[config.mk]
export PLATFORM = ihp-sg13g2
export DESIGN_NAME = ans_state_renormalizer
export DESIGN_NICKNAME = d
export VERILOG_FILES = /design/src/rtl/ans_pkg.sv /design/src/rtl/ans_byte_shifter.sv /design/src/rtl/ans_state_renormalizer.sv
export SDC_FILE = /design/constraint.sdc
export NUM_CORES = 1
export LEC_CHECK = 0
export BUFFER_PORTS_ARGS = -buffer_cell sg13g2_buf_2
export CAP_MARGIN = 20
export CORE_ASPECT_RATIO = 0.7
export CORE_UTILIZATION = 25
export CTS_CLUSTER_DIAMETER = 100
export DETAILED_ROUTE_END_ITERATION = 16
export GPL_ROUTABILITY_DRIVEN = 0
export HOLD_SLACK_MARGIN = 0.12
export PLACE_DENSITY_LB_ADDON = 0.1
export SLEW_MARGIN = 10
export SYNTH_ARGS = -nofsm -noshare
export SYNTH_HDL_FRONTEND = slang
export SYNTH_SLANG_ARGS = --single-unit
[constraint.sdc]
create_clock -name clk -period 1.2 [get_ports clk]
set_clock_uncertainty 0.1 [all_clocks]
set_input_delay 0.06 -clock clk [delete_from_list [all_inputs] [get_ports clk]]
set_output_delay 0.06 -clock clk [all_outputs]
set_load 0.01 [all_outputs]
[src/rtl/ans_pkg.sv]
// Shared ANS types and constants: decoder state/symbol typedefs, renormalizer FSM states.
// No logic; the default widths here also set the renormalizer's parameter defaults.
// No backpressure; declarations only.
package ans_pkg;

    localparam int ANS_STATE_WIDTH  = 32;
    localparam int ANS_SYMBOL_WIDTH = 4;
    localparam int STATE_BYTES      = ANS_STATE_WIDTH / 8;

    typedef logic [ANS_STATE_WIDTH-1:0]  ans_state_t;
    typedef logic [ANS_SYMBOL_WIDTH-1:0] ans_symbol_t;

    localparam ans_state_t L_BOUND = ans_state_t'(1) << (ANS_STATE_WIDTH - 1);

    typedef enum logic [2:0] {
        IDLE,
        INIT,
        DECODE,
        RENORM,
        EMIT
    } ans_renorm_state_t;

endpackage

[src/rtl/ans_byte_shifter.sv]
// ANS state register with MSB-first byte shift-in, byte counter and lower-bound compare.
// State updates on the clock edge after shift_en or load_en; compare is combinational.
// No backpressure of its own; the owner decides when a byte is accepted.
module ans_byte_shifter #(
    parameter int                    STATE_WIDTH = 32,
    parameter int                    CNT_WIDTH   = 3,
    parameter logic [STATE_WIDTH-1:0] L_BOUND    = {1'b1, {(STATE_WIDTH-1){1'b0}}}
) (
    input  logic                   clk,
    input  logic                   rst_n,
    input  logic                   shift_en,
    input  logic                   load_en,
    input  logic [STATE_WIDTH-1:0] load_value,
    input  logic                   cnt_clr,
    input  logic [7:0]             byte_data,
    output logic [STATE_WIDTH-1:0] state,
    output logic [CNT_WIDTH-1:0]   byte_cnt,
    output logic [STATE_WIDTH-1:0] shifted,
    output logic                   shifted_ge
);

    assign shifted    = {state[STATE_WIDTH-9:0], byte_data};
    assign shifted_ge = (shifted >= L_BOUND);

    always_ff @(posedge clk) begin
        if (!rst_n) begin
            state    <= '0;
            byte_cnt <= '0;
        end else begin
            if (load_en) begin
                state <= load_value;
            end else if (shift_en) begin
                state <= shifted;
            end
            if (cnt_clr) begin
                byte_cnt <= '0;
            end else if (shift_en) begin
                byte_cnt <= byte_cnt + 1'b1;
            end
        end
    end

endmodule

[src/rtl/ans_state_renormalizer.sv]
// ANS decoder state owner: loads the initial state, captures decoder results, renormalizes, emits symbols.
// Per symbol: 1 cycle DECODE + 1 cycle per renorm byte + 1 cycle EMIT when unstalled.
// byte_valid low stalls INIT/RENORM; sym_ready low holds EMIT. Optional stats: ANS_RENORM_STATS_EN.
module ans_state_renormalizer #(
    parameter int                     STATE_WIDTH  = ans_pkg::ANS_STATE_WIDTH,
    parameter int                     SYMBOL_WIDTH = ans_pkg::ANS_SYMBOL_WIDTH,
    parameter int                     COUNT_WIDTH  = 16,
    parameter logic [STATE_WIDTH-1:0] L_BOUND      = {1'b1, {(STATE_WIDTH-1){1'b0}}}
) (
    input  logic                    clk,
    input  logic                    rst_n,
    input  logic                    start,
    input  logic [COUNT_WIDTH-1:0]  num_symbols,
    input  logic                    byte_valid,
    input  logic [7:0]              byte_data,
    output logic                    byte_ready,
    output logic [STATE_WIDTH-1:0]  current_state,
    input  logic [SYMBOL_WIDTH-1:0] dec_symbol,
    input  logic [STATE_WIDTH-1:0]  dec_next_state,
    input  logic                    dec_valid,
    output logic                    sym_valid,
    output logic [SYMBOL_WIDTH-1:0] sym_data,
    input  logic                    sym_ready,
    output logic                    busy,
    output logic                    done,
    output logic                    error
`ifdef ANS_RENORM_STATS_EN
    ,
    output logic [31:0]             stat_bytes,
    output logic [3:0]              stat_max_renorm
`endif
);

    import ans_pkg::*;

    localparam int NBYTES = STATE_WIDTH / 8;
    localparam int CNT_W  = $clog2(NBYTES + 1);

    ans_renorm_state_t fsm_q, fsm_d;

    logic [COUNT_WIDTH-1:0]  count_q;
    logic [SYMBOL_WIDTH-1:0] sym_data_q;
    logic                    done_q, error_q;

    logic                    shift_en, load_en, cnt_clr;
    logic                    done_d, err_set, start_acc, capture, count_dec;
    logic [CNT_W-1:0]        byte_cnt;
    logic [STATE_WIDTH-1:0]  shifted;
    logic                    shifted_ge;
    logic                    dec_ge;
    logic                    last_byte;

    ans_byte_shifter #(
        .STATE_WIDTH (STATE_WIDTH),
        .CNT_WIDTH   (CNT_W),
        .L_BOUND     (L_BOUND)
    ) u_shifter (
        .clk        (clk),
        .rst_n      (rst_n),
        .shift_en   (shift_en),
        .load_en    (load_en),
        .load_value (dec_next_state),
        .cnt_clr    (cnt_clr),
        .byte_data  (byte_data),
        .state      (current_state),
        .byte_cnt   (byte_cnt),
        .shifted    (shifted),
        .shifted_ge (shifted_ge)
    );

    assign dec_ge    = (dec_next_state >= L_BOUND);
    assign last_byte = (byte_cnt == CNT_W'(NBYTES - 1));

    always_comb begin
        fsm_d      = fsm_q;
        shift_en   = 1'b0;
        load_en    = 1'b0;
        cnt_clr    = 1'b0;
        done_d     = 1'b0;
        err_set    = 1'b0;
        start_acc  = 1'b0;
        capture    = 1'b0;
        count_dec  = 1'b0;
        byte_ready = 1'b0;
        sym_valid  = 1'b0;
        case (fsm_q)
            IDLE: begin
                if (start) begin
                    start_acc = 1'b1;
                    if (num_symbols != '0) begin
                        fsm_d   = INIT;
                        cnt_clr = 1'b1;
                    end else begin
                        done_d = 1'b1;
                    end
                end
            end
            INIT: begin
                byte_ready = 1'b1;
                if (byte_valid) begin
                    shift_en = 1'b1;
                    if (last_byte) begin
                        if (shifted_ge) begin
                            fsm_d = DECODE;
                        end else begin
                            err_set = 1'b1;
                            done_d  = 1'b1;
                            fsm_d   = IDLE;
                        end
                    end
                end
            end
            DECODE: begin
                load_en = 1'b1;
                capture = 1'b1;
                if (!dec_valid) begin
                    err_set = 1'b1;
                    done_d  = 1'b1;
                    fsm_d   = IDLE;
                end else if (dec_ge) begin
                    fsm_d = EMIT;
                end else begin
                    fsm_d   = RENORM;
                    cnt_clr = 1'b1;
                end
            end
            RENORM: begin
                byte_ready = 1'b1;
                if (byte_valid) begin
                    shift_en = 1'b1;
                    if (shifted_ge) begin
                        fsm_d = EMIT;
                    end else if (last_byte) begin
                        // A full state's worth of bytes could not lift it: stream is corrupt.
                        err_set = 1'b1;
                        done_d  = 1'b1;
                        fsm_d   = IDLE;
                    end
                end
            end
            EMIT: begin
                sym_valid = 1'b1;
                if (sym_ready) begin
                    count_dec = 1'b1;
                    if (count_q == COUNT_WIDTH'(1)) begin
                        done_d = 1'b1;
                        fsm_d  = IDLE;
                    end else begin
                        fsm_d = DECODE;
                    end
                end
            end
            default: fsm_d = IDLE;
        endcase
    end

    always_ff @(posedge clk) begin
        if (!rst_n) begin
            fsm_q      <= IDLE;
            count_q    <= '0;
            sym_data_q <= '0;
            done_q     <= 1'b0;
            error_q    <= 1'b0;
        end else begin
            fsm_q  <= fsm_d;
            done_q <= done_d;
            if (start_acc && num_symbols != '0) begin
                count_q <= num_symbols;
            end else if (count_dec) begin
                count_q <= count_q - 1'b1;
            end
            if (capture) begin
                sym_data_q <= dec_symbol;
            end
            if (start_acc) begin
                error_q <= 1'b0;
            end else if (err_set) begin
                error_q <= 1'b1;
            end
        end
    end

    assign sym_data = sym_data_q;
    assign done     = done_q;
    assign error    = error_q;
    assign busy     = (fsm_q != IDLE);

`ifdef ANS_RENORM_STATS_EN
    logic [3:0] renorm_n;
    assign renorm_n = 4'(byte_cnt) + 4'd1;

    always_ff @(posedge clk) begin
        if (!rst_n) begin
            stat_bytes      <= '0;
            stat_max_renorm <= '0;
        end else if (start_acc) begin
            stat_bytes      <= '0;
            stat_max_renorm <= '0;
        end else begin
            if (shift_en && stat_bytes != '1) begin
                stat_bytes <= stat_bytes + 32'd1;
            end
            if (fsm_q == RENORM && shift_en && renorm_n > stat_max_renorm) begin
                stat_max_renorm <= renorm_n;
            end
        end
    end
`else
    // Statistics counters are not built in this configuration.
`endif

endmodule

Word-level counts from Yosys, hierarchy flattened

Index checks and enable logic that the tools add are counted.

Equality and inequality tests: 13
Mux-type cells: 44
Magnitude comparators: 2
Bitwise operators: 1
Add/sub/neg operators: 2
Reduce and logical (&&, ||, !) cells: 10

Operators by type and width:

| operator                | number |
|---|---|
| $ge A32 B32 Y1 const B  | 2 |
| $mux W32                | 2 |
| $mux W16                | 2 |
| $mux W3                 | 10 |
| $mux W1                 | 24 |
| $eq A16 B1 Y1 const B   | 1 |
| $reduce_bool A16 Y1     | 1 |
| $sub A16 B1 Y16 const B | 1 |
| $pmux W3 S5             | 1 |
| $ne A2 B2 Y1 const B    | 6 |
| $eq A3 B2 Y1 const B    | 3 |
| $reduce_and A7 Y1       | 1 |
| $reduce_or A2 Y1        | 3 |
| $pmux W1 S5             | 1 |
| $mux W2                 | 2 |
| $reduce_bool A2 Y1      | 2 |
| $add A3 B1 Y3 const B   | 1 |
| $eq A3 B1 Y1 const B    | 1 |
| $eq A3 B3 Y1 const B    | 1 |
| $logic_not A3 Y1        | 1 |
| $ne A3 B3 Y1 const B    | 1 |
| $pmux W1 S3             | 1 |
| $reduce_bool A3 Y1      | 1 |
| $pmux W1 S2             | 1 |
| other kinds (2)         | 2 |

Register bits: 60
Logic and storage cells: 79
Input bits: 66
Output and inout port bits: 41

Depth between registers and ports, before layout

Gate-level depths: netlist (run 1).

Depth after elaboration: 5
Mapped depth: 9
Mapped depth without buffers: 6

Cells and area by module

A second synthesis (run 1) with hierarchy kept.

Cells, all modules: 425
Area, all modules: 6,482.5 µm²

Modules (own cells, without submodules):

| module                 | sequential area each (µm²) | area each (µm²) | instances | cells an instance |
|---|---|---|---|---|
| ans_byte_shifter       | 1,714.6                    | 3,472.8         | 1         | 225 |
| ans_state_renormalizer | 1,224.7                    | 3,009.8         | 1         | 200 |

Least setup slack after synthesis (run 1)

OpenSTA, ideal clock, no wires.

Path type: register -> register
Start point: reg count_q[8]
End point: reg done_q, in the netlist done
Path buffers: 0
Path slack: 0.000 ns
Clock period less this slack: 1.200 ns
Required time: 0.962 ns
Library setup time: 0.138 ns
Data arrival time: 0.962 ns
Cell stages (with the launch flop): 6
Cell sequence: dfrbpq_1 > or4_1 > nor3_1 > nand4_1 > or2_1 > a221oi_1

Word-level cells in the longest chain between the ends: 4

RTL lines:

| what                   | RTL line                      | source |
|---|---|---|
| start, declared        | ans_state_renormalizer.sv:41  | `logic [COUNT_WIDTH-1:0] count_q;` |
| start signal, assigned | ans_state_renormalizer.sv:168 | `count_q <= num_symbols;` |
| start signal, assigned | ans_state_renormalizer.sv:170 | `count_q <= count_q - 1'b1;` |
| $eq A16 B1 Y1          | ans_state_renormalizer.sv:145 | `if (count_q == COUNT_WIDTH'(1)) begin` |
| $mux W1                | ans_state_renormalizer.sv:145 |  |
| $mux W1                | ans_state_renormalizer.sv:143 | `if (sym_ready) begin` |
| $pmux W1 S5            | ans_state_renormalizer.sv:86  | `case (fsm_q)` |
| end signal, assigned   | ans_state_renormalizer.sv:166 | `done_q <= done_d;` |
| end, declared          | ans_state_renormalizer.sv:43  | `logic done_q, error_q;` |

No other way between the ends.
A chain may end at the register's enable or synchronous reset.

Worst setup path in the final report (run 1)

Start point: reg count_q[0]
End point: reg count_q[6]

Word-level cells in the longest chain between the ends: 3

RTL lines:

| what            | RTL line                      | source |
|---|---|---|
| $sub A16 B1 Y16 | ans_state_renormalizer.sv:170 |  |
| $mux W16        | ans_state_renormalizer.sv:169 | `end else if (count_dec) begin` |
| $mux W16        | ans_state_renormalizer.sv:167 | `if (start_acc && num_symbols != '0) begin` |

No other way between the ends. The select of a mux whose other input is x is not followed.

==> impl_results.md, run 1 <==
* Run status: finished with violations
* Failing checks: max-fanout violations, negative setup slack
* CP Max Fanout at 6
* Max-fanout violation count at 1
* Synthesis Warnings at 1
* Pwr/cell area at 615 nW/um^2
* Reg-to-reg critical path startpoint: count_q[0]
* Well tap count at 0
* WL Metal2 at 8660 um
* First-pass GRT wire length at 25900 um
* Netlist cell types at 32
* Total power at slightly above 6 mW
* Core Area at 22600 um^2
* Hold Slack at ~0.096 ns
* Hold path start: num_symbols[7]
* Finished Layout Cells at 703
* Routed wire length on Metal3 at 7770 um
* Slew Limit Fails at 0
* Nets at 767
* Slowest Stage Delay on Critical Path at 0.25 ns
* Die area at 35300 um^2
* Max-cap violations at 0
* Syn-to-layout area delta at 73.9%
* Clock buffer depth at 2
* Slew @ Worst Pin at 0.211 ns
* Die W at between 200 and 250 um
* CTS tree: done
* Leak pwr at approximately 850 nW
* Post-detail-place hpwl at approximately 13000 um
* Drc violations at 0
* Leading cell type in the layout, fill and taps excluded: buf_2
* Site Rows at 33
* PortBufs at 106
* CP startpoint: count_q[0]
* Synth area leaders: dfrbpq_1, a21oi_1, a22oi_1
* Hold Path Class: input pin to flop
* Area leader, netlist: dfrbpq_1
* Crit path capture type: flop
* First-pass iteration count of the detailed router at 4
* Share of layout cells above drive strength 1 at 30.2%
* DP Worst Slack at -0.146 ns
* Via count at between 3000 and 4000
* DP Area at just under 8000 um^2
* Fin crit share at 109%
* # fillers at 1413
* Final Hold Viols at 0
* Mapped cell area at 5800 um^2
* Min setup slack post-route at -0.102 ns
* Final ANT Viol Nets at 0
* Yosys top cell area share at 50.7%
* Total CTS buffers at 17
* GR Overflow Total at 0
* Post-route cell area at between 10000 and 15000 um^2
* H-tree levels at 4
* Most frequent cells in the layout: buf_2, buf_1, dlygate4sd3_1
* Placed instance count at 596
* CP Cell Sequence: buf_2, or4_1, buf_1, nor3_2, buf_2, a22oi_1, a21oi_1
* Initial Util at 25.6%
* Clock Sink Count at 60
* CP dominant cell by count: buf_2
* IR drop worst, VDD at ~31 mV
* Worst Path Buf+Inv at 3
* Die height at 162 um
* Critical path arrival at 1.36 ns
* Largest net degree at the start of global routing at 17
* Final setup fails at 14
* Metal4 wire length at 222 um
* Via/cell ratio at 5.17
* Clock Pin Slew Worst Setup and Hold Paths at roughly 0.03 ns
* Post-synth top flop: dfrbpq_1
* Max stage delay cell, worst path: or4_1
* Drt initial violations at 148
* RSZ-0062 raised after global routing: true
* Mean area per synthesized cell at roughly 16 um^2
* Slew margin rel. at 91.6%
* Synth Instances at 360
* CP Data Required Time at 1.26 ns
* Critical path class: flop to flop
* Cell family with most CP delay: simple AND/OR/NAND/NOR gates
* Worst-skew pair later-pin latency at ~0.29 ns
* Routed wire length at about 17000 um
* FMAX at 0.768 GHz
* Root buffer cell: buf_8
* Diodes inserted at 0
* Wire per inst at roughly 24 um
* I/O pins at 107
* Crit path time final at 1.30 ns
* CP startpoint kind: flop
* FF+latch count, synth at 60
* Sequential share of the synthesized area at 50.7%
* Antenna violations before repair at 0
* DR top layer: Metal4
* Total Routing Usage GR at 6.44%
* Number of global-route vias before repair at 3927
## state kept, by name, summed over array words and instances (netlist names)
name                flops
u_shifter.byte_cnt      3
error                   1
u_shifter.state        32
count_q                16
sym_data                4
fsm_q                   3
done                    1
## kinds of logic (layout without fill, tap and decap cells)
kind of cell	count (synthesis)	after routing	synth area share, %
xor gates and xnor gates	3	3	0.751
AOI/OAI and AO/OA	108	108	18.3
muxes	9	9	2.82
buffers and inverters	35	319	4.38
and+or+nand+nor	144	144	22.9
other	1	60	0.125
DFF	60	60	50.7
## power by group
| group | switching [mW] | total, mW | internal (mW) |
|---|---|---|---|
| combinational | 0.271 | 0.616 | 0.345 |
| clock | 0.769 | 2.77 | 2.00 |
| sequential | 0.0283 | 2.81 | 2.78 |
## per-layer routing
metal | up-vias | GRT usage [%]
Metal5 | - | 0
Metal4 | 0 | 0
Metal3 | 41 | 11.0
Metal2 | 1631 | 15.3
Metal1 | 1960 | -
## layout make-up
| cell class | count | area [um^2] | share of cell area (%) |
|---|---|---|---|
| multi-input combinational | 264 | 2760 | 27.4 |
| tie | 60 | 435 | 4.32 |
| timing repair buffer | 286 | 3100 | 30.7 |
| clock buffer | 17 | 749 | 7.43 |
| sequential | 60 | 2950 | 29.3 |
| clock inverter | 4 | 21.8 | 0.216 |
| inverter | 12 | 65.3 | 0.648 |
## worst register-to-register path, delay by kind of cell, from the launching register on
kind	cells	stage delay, ns
DFF	1	0.18
buffers and inverters	3	0.33
AOI/OAI and AO/OA	2	0.18
and+or+nand+nor	2	0.39
## cells in the mapped netlist, types with 3 or more instances
library cell   n
nand3b_1       6
nand3_1        9
nor4_1         4
and2_1        10
nor2b_1       10
or2_1          3
o21ai_1       17
dfrbpq_1      60
a22oi_1       33
nor2_1        31
nand2b_1       4
or4_1          3
inv_1         12
buf_1         17
nor4_2         5
nand2_1       38
buf_2          4
mux2_1         9
a221oi_1       4
nor3_1        10
a21oi_1       54
nand4_1        3
## stage by stage
step	setup TNS, ns	utilization, %
6_report	-0.822	44.6
5_1_grt	-2.09	44.6
4_1_cts	-1.20	42.9
3_5_place_dp	-2.94	34.3
3_3_place_gp	-1.30	34.3
2_1_floorplan	0	-
## timing repair
| action | in CTS | in global routing |
|---|---|---|
| gates resized for setup | 29 | 50 |
| hold buffers | 64 | 16 |
| setup buffers | 5 | 21 |
| endpoints found under the setup margin | 51 | 53 |
| pin swaps | 20 | 34 |
| endpoints found under the hold margin | 60 | 16 |
## worst paths after layout
path / cells past startpoint / endpoint / slack [ns]
worst min register to register: 2 / u_shifter.state[26] / 0.20
worst max-delay path: 7 / count_q[6] / -0.10
worst min-delay path: 7 / count_q[7] / 0.1
worst max register to register: 7 / count_q[6] / -0.10
No activity file was read; power rests on OpenSTA's default activity.
==> inputs of run 2 (changes only) <==
--- a/config.mk
+++ b/config.mk
@@ -6,12 +6,12 @@
 export NUM_CORES = 1
 export LEC_CHECK = 0
 export BUFFER_PORTS_ARGS = -buffer_cell sg13g2_buf_2
-export CAP_MARGIN = 20
-export CORE_ASPECT_RATIO = 0.7
+export CORE_ASPECT_RATIO = 2
 export CORE_UTILIZATION = 25
 export CTS_CLUSTER_DIAMETER = 100
 export DETAILED_ROUTE_END_ITERATION = 16
 export GPL_ROUTABILITY_DRIVEN = 0
+export GPL_TIMING_DRIVEN = 0
 export HOLD_SLACK_MARGIN = 0.12
 export PLACE_DENSITY_LB_ADDON = 0.1
 export SLEW_MARGIN = 10
==> run 2 against run 1 <==
Compared with the run above: the flow still finishes with violations (max-fanout violations, negative setup slack); die area grew 1.3%; non-clock buffer count down 10; register-to-register slack improved by 0.03 ns; via count grew 3.4%; sequential share of layout area fell by 1.5 points; hold slack improved by 0.038 ns; first-iteration DRC count up 30%; setup slack gained 0.032 ns; final cell count shrank 1.4%; total power increased by 1.5%; clock power barely moved.
==> impl_results.md, run 2 (synthesis gave the netlist of run 1 again) <==
* Total power at 6.29 mW
* Run status: finished with violations
* Max stage delay cell, worst path: dfrbpq_2
* Number of global-route vias before repair at between 3000 and 4000
* Drc violations at 0
* Nets at around 760
* RSZ-0062 raised after global routing: true
* Hold Path Depth at 5
* # fillers at around 1400
* Worst-skew pair later-pin latency at 0.29 ns
* Min setup slack post-route at -0.0705 ns
* CP Data Required Time at 1.27 ns
* Sequential Area at 2960 um^2
* Share of layout cells above drive strength 1 at approximately 35%
* Final Hold Viols at 0
* Placed instance count at 547
* Diodes inserted at 0
* Wire per inst at 28.5 um
* DP Worst Slack at -0.850 ns
* Antenna violations before repair at 0
* First-pass GRT wire length at 28300 um
* FMAX at 0.787 GHz
* Worst r2r path cells at 9
* Metal4 wire length at 507 um
* Drt initial violations at 193
* Core Area at roughly 23000 um^2
* Die W at 143 um
* Clock buffer depth at 2
* Largest net degree at the start of global routing at 17
* Slew @ Worst Pin at 0.301 ns
* Routed wire length at 19800 um
* Initial Util at about a quarter
* Most frequent cells in the layout: buf_2, dlygate4sd3_1, tiehi
* Hold Path Class: input pin to flop
* Max-cap violations at 0
* Pwr/cell area at 591 nW/um^2
* Slew margin rel. at 88.0%
* CTS tree: done
* H-tree levels at 4
* PortBufs at around 110
* CP Cell Sequence: buf_8, buf_16, nor2_2, buf_2, buf_8, buf_16, mux2_1, nor2_2, nor2_2
* Leak pwr at approximately 840 nW
* Critical path arrival at 1.34 ns
* Hold path start: rst_n
* Crit path time final at 1.27 ns
* Root buffer cell: buf_8
* Failing checks: max-fanout violations, negative setup slack
* CP Max Fanout at 6
* WHS Endpoint: u_shifter.state[6]
* I/O pins at 107
* Slowest Stage Delay on Critical Path at 0.20 ns
* Leading cell type in the layout, fill and taps excluded: buf_2
* Die area at 35700 um^2
* Well tap count at 0
* Total CTS buffers at 17
* Max FFs per register at 32
* Syn-to-layout area delta at 83.5%
* Fin crit share at 106%
* IR drop worst, VDD at between 10 and 15 mV
* Routed wire length on Metal3 at 7430 um
* Post-detail-place hpwl at roughly 15000 um
* Clock Sink Count at 60
* Footprint of the multi-input gates at 2880 um^2
* Die height at 250 um
* Final setup fails at 32
* Site Rows at 56
* GR Overflow Total at 0
* Hold Slack at 0.134 ns
* Via/cell ratio at 5.42
* Slew Limit Fails at 0
* Cell family with most CP delay: buffers and inverters
* Critical path class: flop to flop
* Finished Layout Cells at 693
* Reg-to-reg critical path startpoint: fsm_q[0]
* First-pass iteration count of the detailed router at 4
* Worst Path Buf+Inv at 5
* Via count at 3756
* Biggest register: u_shifter.state
* Max-fanout violation count at 1
* Reg2reg setup slack at -0.07 ns
* Crit path capture type: flop
* CP dominant cell by count: nor2_2
* CP startpoint kind: flop
* R2R Path End: u_shifter.state[4]
* Clock Pin Slew Worst Setup and Hold Paths at 0.03 ns
* Final core occ at 47.0%
* Final ANT Viol Nets at 0
* Total Routing Usage GR at 7.42%
* WL Metal2 at 11800 um
==> run 2: cell types whose count changed in the layout (fill, tap and decap cells not counted), moves of 9 or more <==
cell     before  now
buf_1        74   59
buf_16       16   27
buf_2       131  120
nand2_1      32   23
nand2_2       6   15
nor2_1       26   17
nor2_2        7   16
==> run 2: timing repair <==
item	CTS	global route
endpoints found under the hold margin	60	0
hold buffers	68	0
setup endpoints to repair	61	60
setup buffers	34	29
resized for setup	85	70
pin swaps	35	51
==> run 2: worst max-delay path by stage <==
| stage | from | end | slack, ns | cells past startpoint |
|---|---|---|---|---|
| after global routing | count_q[11] | done | -0.15 | 6 |
| after floorplan | count_q[0] | count_q[12] | 0.005 | 5 |
| after detailed placement | fsm_q[2] | u_shifter.state[27] | -0.85 | 10 |
| after global placement | num_symbols[1] | count_q[11] | -0.46 | 7 |
| final | fsm_q[0] | u_shifter.state[4] | -0.07 | 9 |
| after CTS | fsm_q[2] | u_shifter.state[23] | -0.08 | 9 |
==> run 2: worst reg2reg max path: stages (launching register included) <==
cell and delay (ns):
dfrbpq_2 0.20, buf_8 0.09, buf_16 0.07, nor2_2 0.12, buf_2 0.14, buf_8 0.10
buf_16 0.08, mux2_1 0.16, nor2_2 0.06, nor2_2 0.04
==> run 2: metrics by stage <==
| stage | TNS [ns] | area [um^2] |
|---|---|---|
| 2_1_floorplan | 0 | 6230 |
| 3_3_place_gp | -17.91 | 7200 |
| 3_5_place_dp | -32.31 | 7360 |
| 4_1_cts | -1.47 | 9970 |
| 5_1_grt | -3.40 | 10600 |
| 6_report | -1.00 | 10600 |
==> run 2: metal layers <==
| layer | share of wire (%) | track usage (%) |
|---|---|---|
| Metal4 | 2.6 | 0.126 |
| Metal5 | 0 | 0 |
| Metal3 | 38 | 9.82 |
| Metal2 | 60 | 20.8 |
==> run 2: cell type report <==
| class | instances | area share, % |
|---|---|---|
| plain buffers | 19 | 2.90 |
| tie cells | 60 | 4.09 |
| clock buffers | 17 | 7.04 |
| inverters | 12 | 0.631 |
| repair buffers | 257 | 30.3 |
| multi-input cells | 264 | 27.1 |
| flip-flops and latches | 60 | 27.8 |
| clock inverters | 4 | 0.205 |
==> run 2: where the power goes <==
part | internal, mW | switching (mW)
clock | 2.00 | 0.793
combinational | 0.378 | 0.295
sequential | 2.79 | 0.0360
==> inputs of run 3 (changes only) <==
--- a/config.mk
+++ b/config.mk
@@ -14,6 +14,7 @@
 export GPL_TIMING_DRIVEN = 0
 export HOLD_SLACK_MARGIN = 0.12
 export PLACE_DENSITY_LB_ADDON = 0.1
+export SETUP_SLACK_MARGIN = 0.2
 export SLEW_MARGIN = 10
 export SYNTH_ARGS = -nofsm -noshare
 export SYNTH_HDL_FRONTEND = slang
==> run 3 against run 2 <==
Compared with the run above: the flow still finishes with violations (max-fanout violations, negative setup slack); combinational power rose by 16%; die area did not move; wire length rose by 4.7%; non-clock buffer count rose by 24; clock power rose by 5%; highest routed layer is now Metal5.
==> impl_results.md, run 3 (synthesis gave the netlist of run 1 again) <==
* Slew margin rel. at 86.2%
* Failing checks: max-fanout violations, negative setup slack
* CTS Hold Buffers Added at 67
* IR drop worst, VDD at 5.90 mV
* Syn-to-layout area delta at 101%
* Finished Layout Cells at between 700 and 800
* Pwr/cell area at 559 nW/um^2
* Root buffer cell: buf_8
* Leak pwr at 801 nW
* Footprint of the multi-input gates at 3050 um^2
* Total CTS buffers at 17
* Total power at between 6 and 7 mW
* Die area at about 36000 um^2
* Initial Util at around 26%
* Drc violations at 0
* RSZ-0062 raised after global routing: true
* CP Max Fanout at 5
* TNS Setup at -4.89 ns
* Most frequent cells in the layout: buf_2, buf_1, dlygate4sd3_1
* Critical path arrival at 1.41 ns
* Die height at 250 um
* Power share of the clock group at 44.8%
* Crit path time final at ~1.4 ns
* Well tap count at 0
* GR Overflow Total at 0
* Max-cap violations at 0
* Final core occ at 51.5%
* P_int at 5.33 mW
* Clock Sink Count at 60
* Fin crit share at 115%
* Clock buffer depth at 2
* Final ANT Viol Nets at 0
* CP Data Required Time at 1.23 ns
* H-tree levels at 4
* Core Area at 22700 um^2
* Critical path class: flop to flop
* Largest net degree at the start of global routing at 17
* Max stage delay cell, worst path: dfrbpq_1
* Placed instance count at 547
* Run status: finished with violations
* First-pass GRT wire length at 29700 um
* Wire per inst at 28.5 um
* First-pass iteration count of the detailed router at 5
* CTS tree: done
* Slowest Stage Delay on Critical Path at ~0.22 ns
* Crit path capture type: flop
* PortBufs at about 110
* Sw Pwr at 1.19 mW
* Net Sw Frac at between 10% and 20%
* Die W at 143 um
* Combinational share of power at 12.0%
* Slew @ Worst Pin at 0.345 ns
* Worst Path Buf+Inv at 0
* Drt initial violations at 159
* Post-detail-place hpwl at ~15000 um
* Min setup slack post-route at -0.177 ns
* Nets at 781
* Leading cell type in the layout, fill and taps excluded: buf_2
* CP startpoint kind: flop
* Via count at 3951
* Cell family with most CP delay: simple AND/OR/NAND/NOR gates
* Total Routing Usage GR at 7.83%
* Worst-skew pair later-pin latency at 0.30 ns
* Share of layout cells above drive strength 1 at a little over two fifths
* Antenna violations before repair at 0
* Slew Limit Fails at 0
* Final Hold Viols at 0
* Biggest register: u_shifter.state
* Clock Pin Slew Worst Setup and Hold Paths at 0.03 ns
* Seq pwr share at 43.3%
* Diodes inserted at 0
* Final setup fails at 53
* Site Rows at 56
* I/O pins at 107
* # fillers at 1321
* FMAX at 0.726 GHz
* Sequential Area at 2960 um^2
* CP Cell Sequence: nor3_2, and2_1, nand4_1, or2_1, a221oi_1
* Max FFs per register at 32
* Routed wire length at 20700 um
* Via/cell ratio at about 5.4
* Hold Slack at 0.123 ns
* Number of global-route vias before repair at 3994
* Hold Path Class: input pin to flop
* Max-fanout violation count at 1
-- run 3: area by class of cell --
| class | instances | area share [%] |
|---|---|---|
| flip-flops and latches | 60 | 25.4 |
| clock inverters | 4 | 0.187 |
| repair buffers | 277 | 32.5 |
| clock buffers | 27 | 7.05 |
| multi-input cells | 264 | 26.2 |
| inverters | 12 | 0.576 |
| plain buffers | 23 | 4.42 |
| tie cells | 60 | 3.73 |
-- run 3: final timing paths --
path / from / end / slack [ns] / cells past startpoint
worst max-delay path: count_q[4] / done / -0.18 / 5
worst min register to register: u_shifter.state[30] / u_shifter.state[30] / 0.19 / 2
worst max register to register: count_q[4] / done / -0.18 / 5
worst min-delay path: sym_ready / count_q[2] / 0.12 / 6
-- run 3: worst min-delay path: stages --
cell and delay (ns):
buf_2 0.07, nand2_2 0.06, or2_2 0.13, nor4_2 0.05, a21oi_2 0.04, a21oi_1 0.06
-- run 3: power groups by stage --
stage                     Combinational (mW)  Sequential (mW)  Clock, mW
after floorplan                        0.205             2.83          0
after global placement                 0.386             2.84          0
after detailed placement               0.402             2.84          0
after CTS                              0.679             2.82       2.99
after global routing                   0.833             2.83       3.07
final                                  0.780             2.82       2.92
-- run 3: repair_timing --
item	in CTS	in global routing
setup endpoints to repair	63	63
endpoints found under the hold margin	59	1
pin swaps	74	38
resized for setup	167	62
setup buffers	66	16
-- run 3: layer usage --
layer	vias to the layer above	wire, um	global-route usage (%)
Metal5	-	23	0
Metal2	1812	11800	21.8
Metal3	108	7880	10.4
Metal1	2026	-	-
Metal4	5	980	0.253
-- run 3: through the flow --
| stage | area [um^2] | worst slack [ns] |
|---|---|---|
| after floorplan | 6360 | 0.0654 |
| after global placement | 7320 | -0.470 |
| after detailed placement | 7480 | -0.762 |
| after CTS | 11000 | -0.133 |
| after global routing | 11700 | -0.217 |
| final | 11700 | -0.177 |
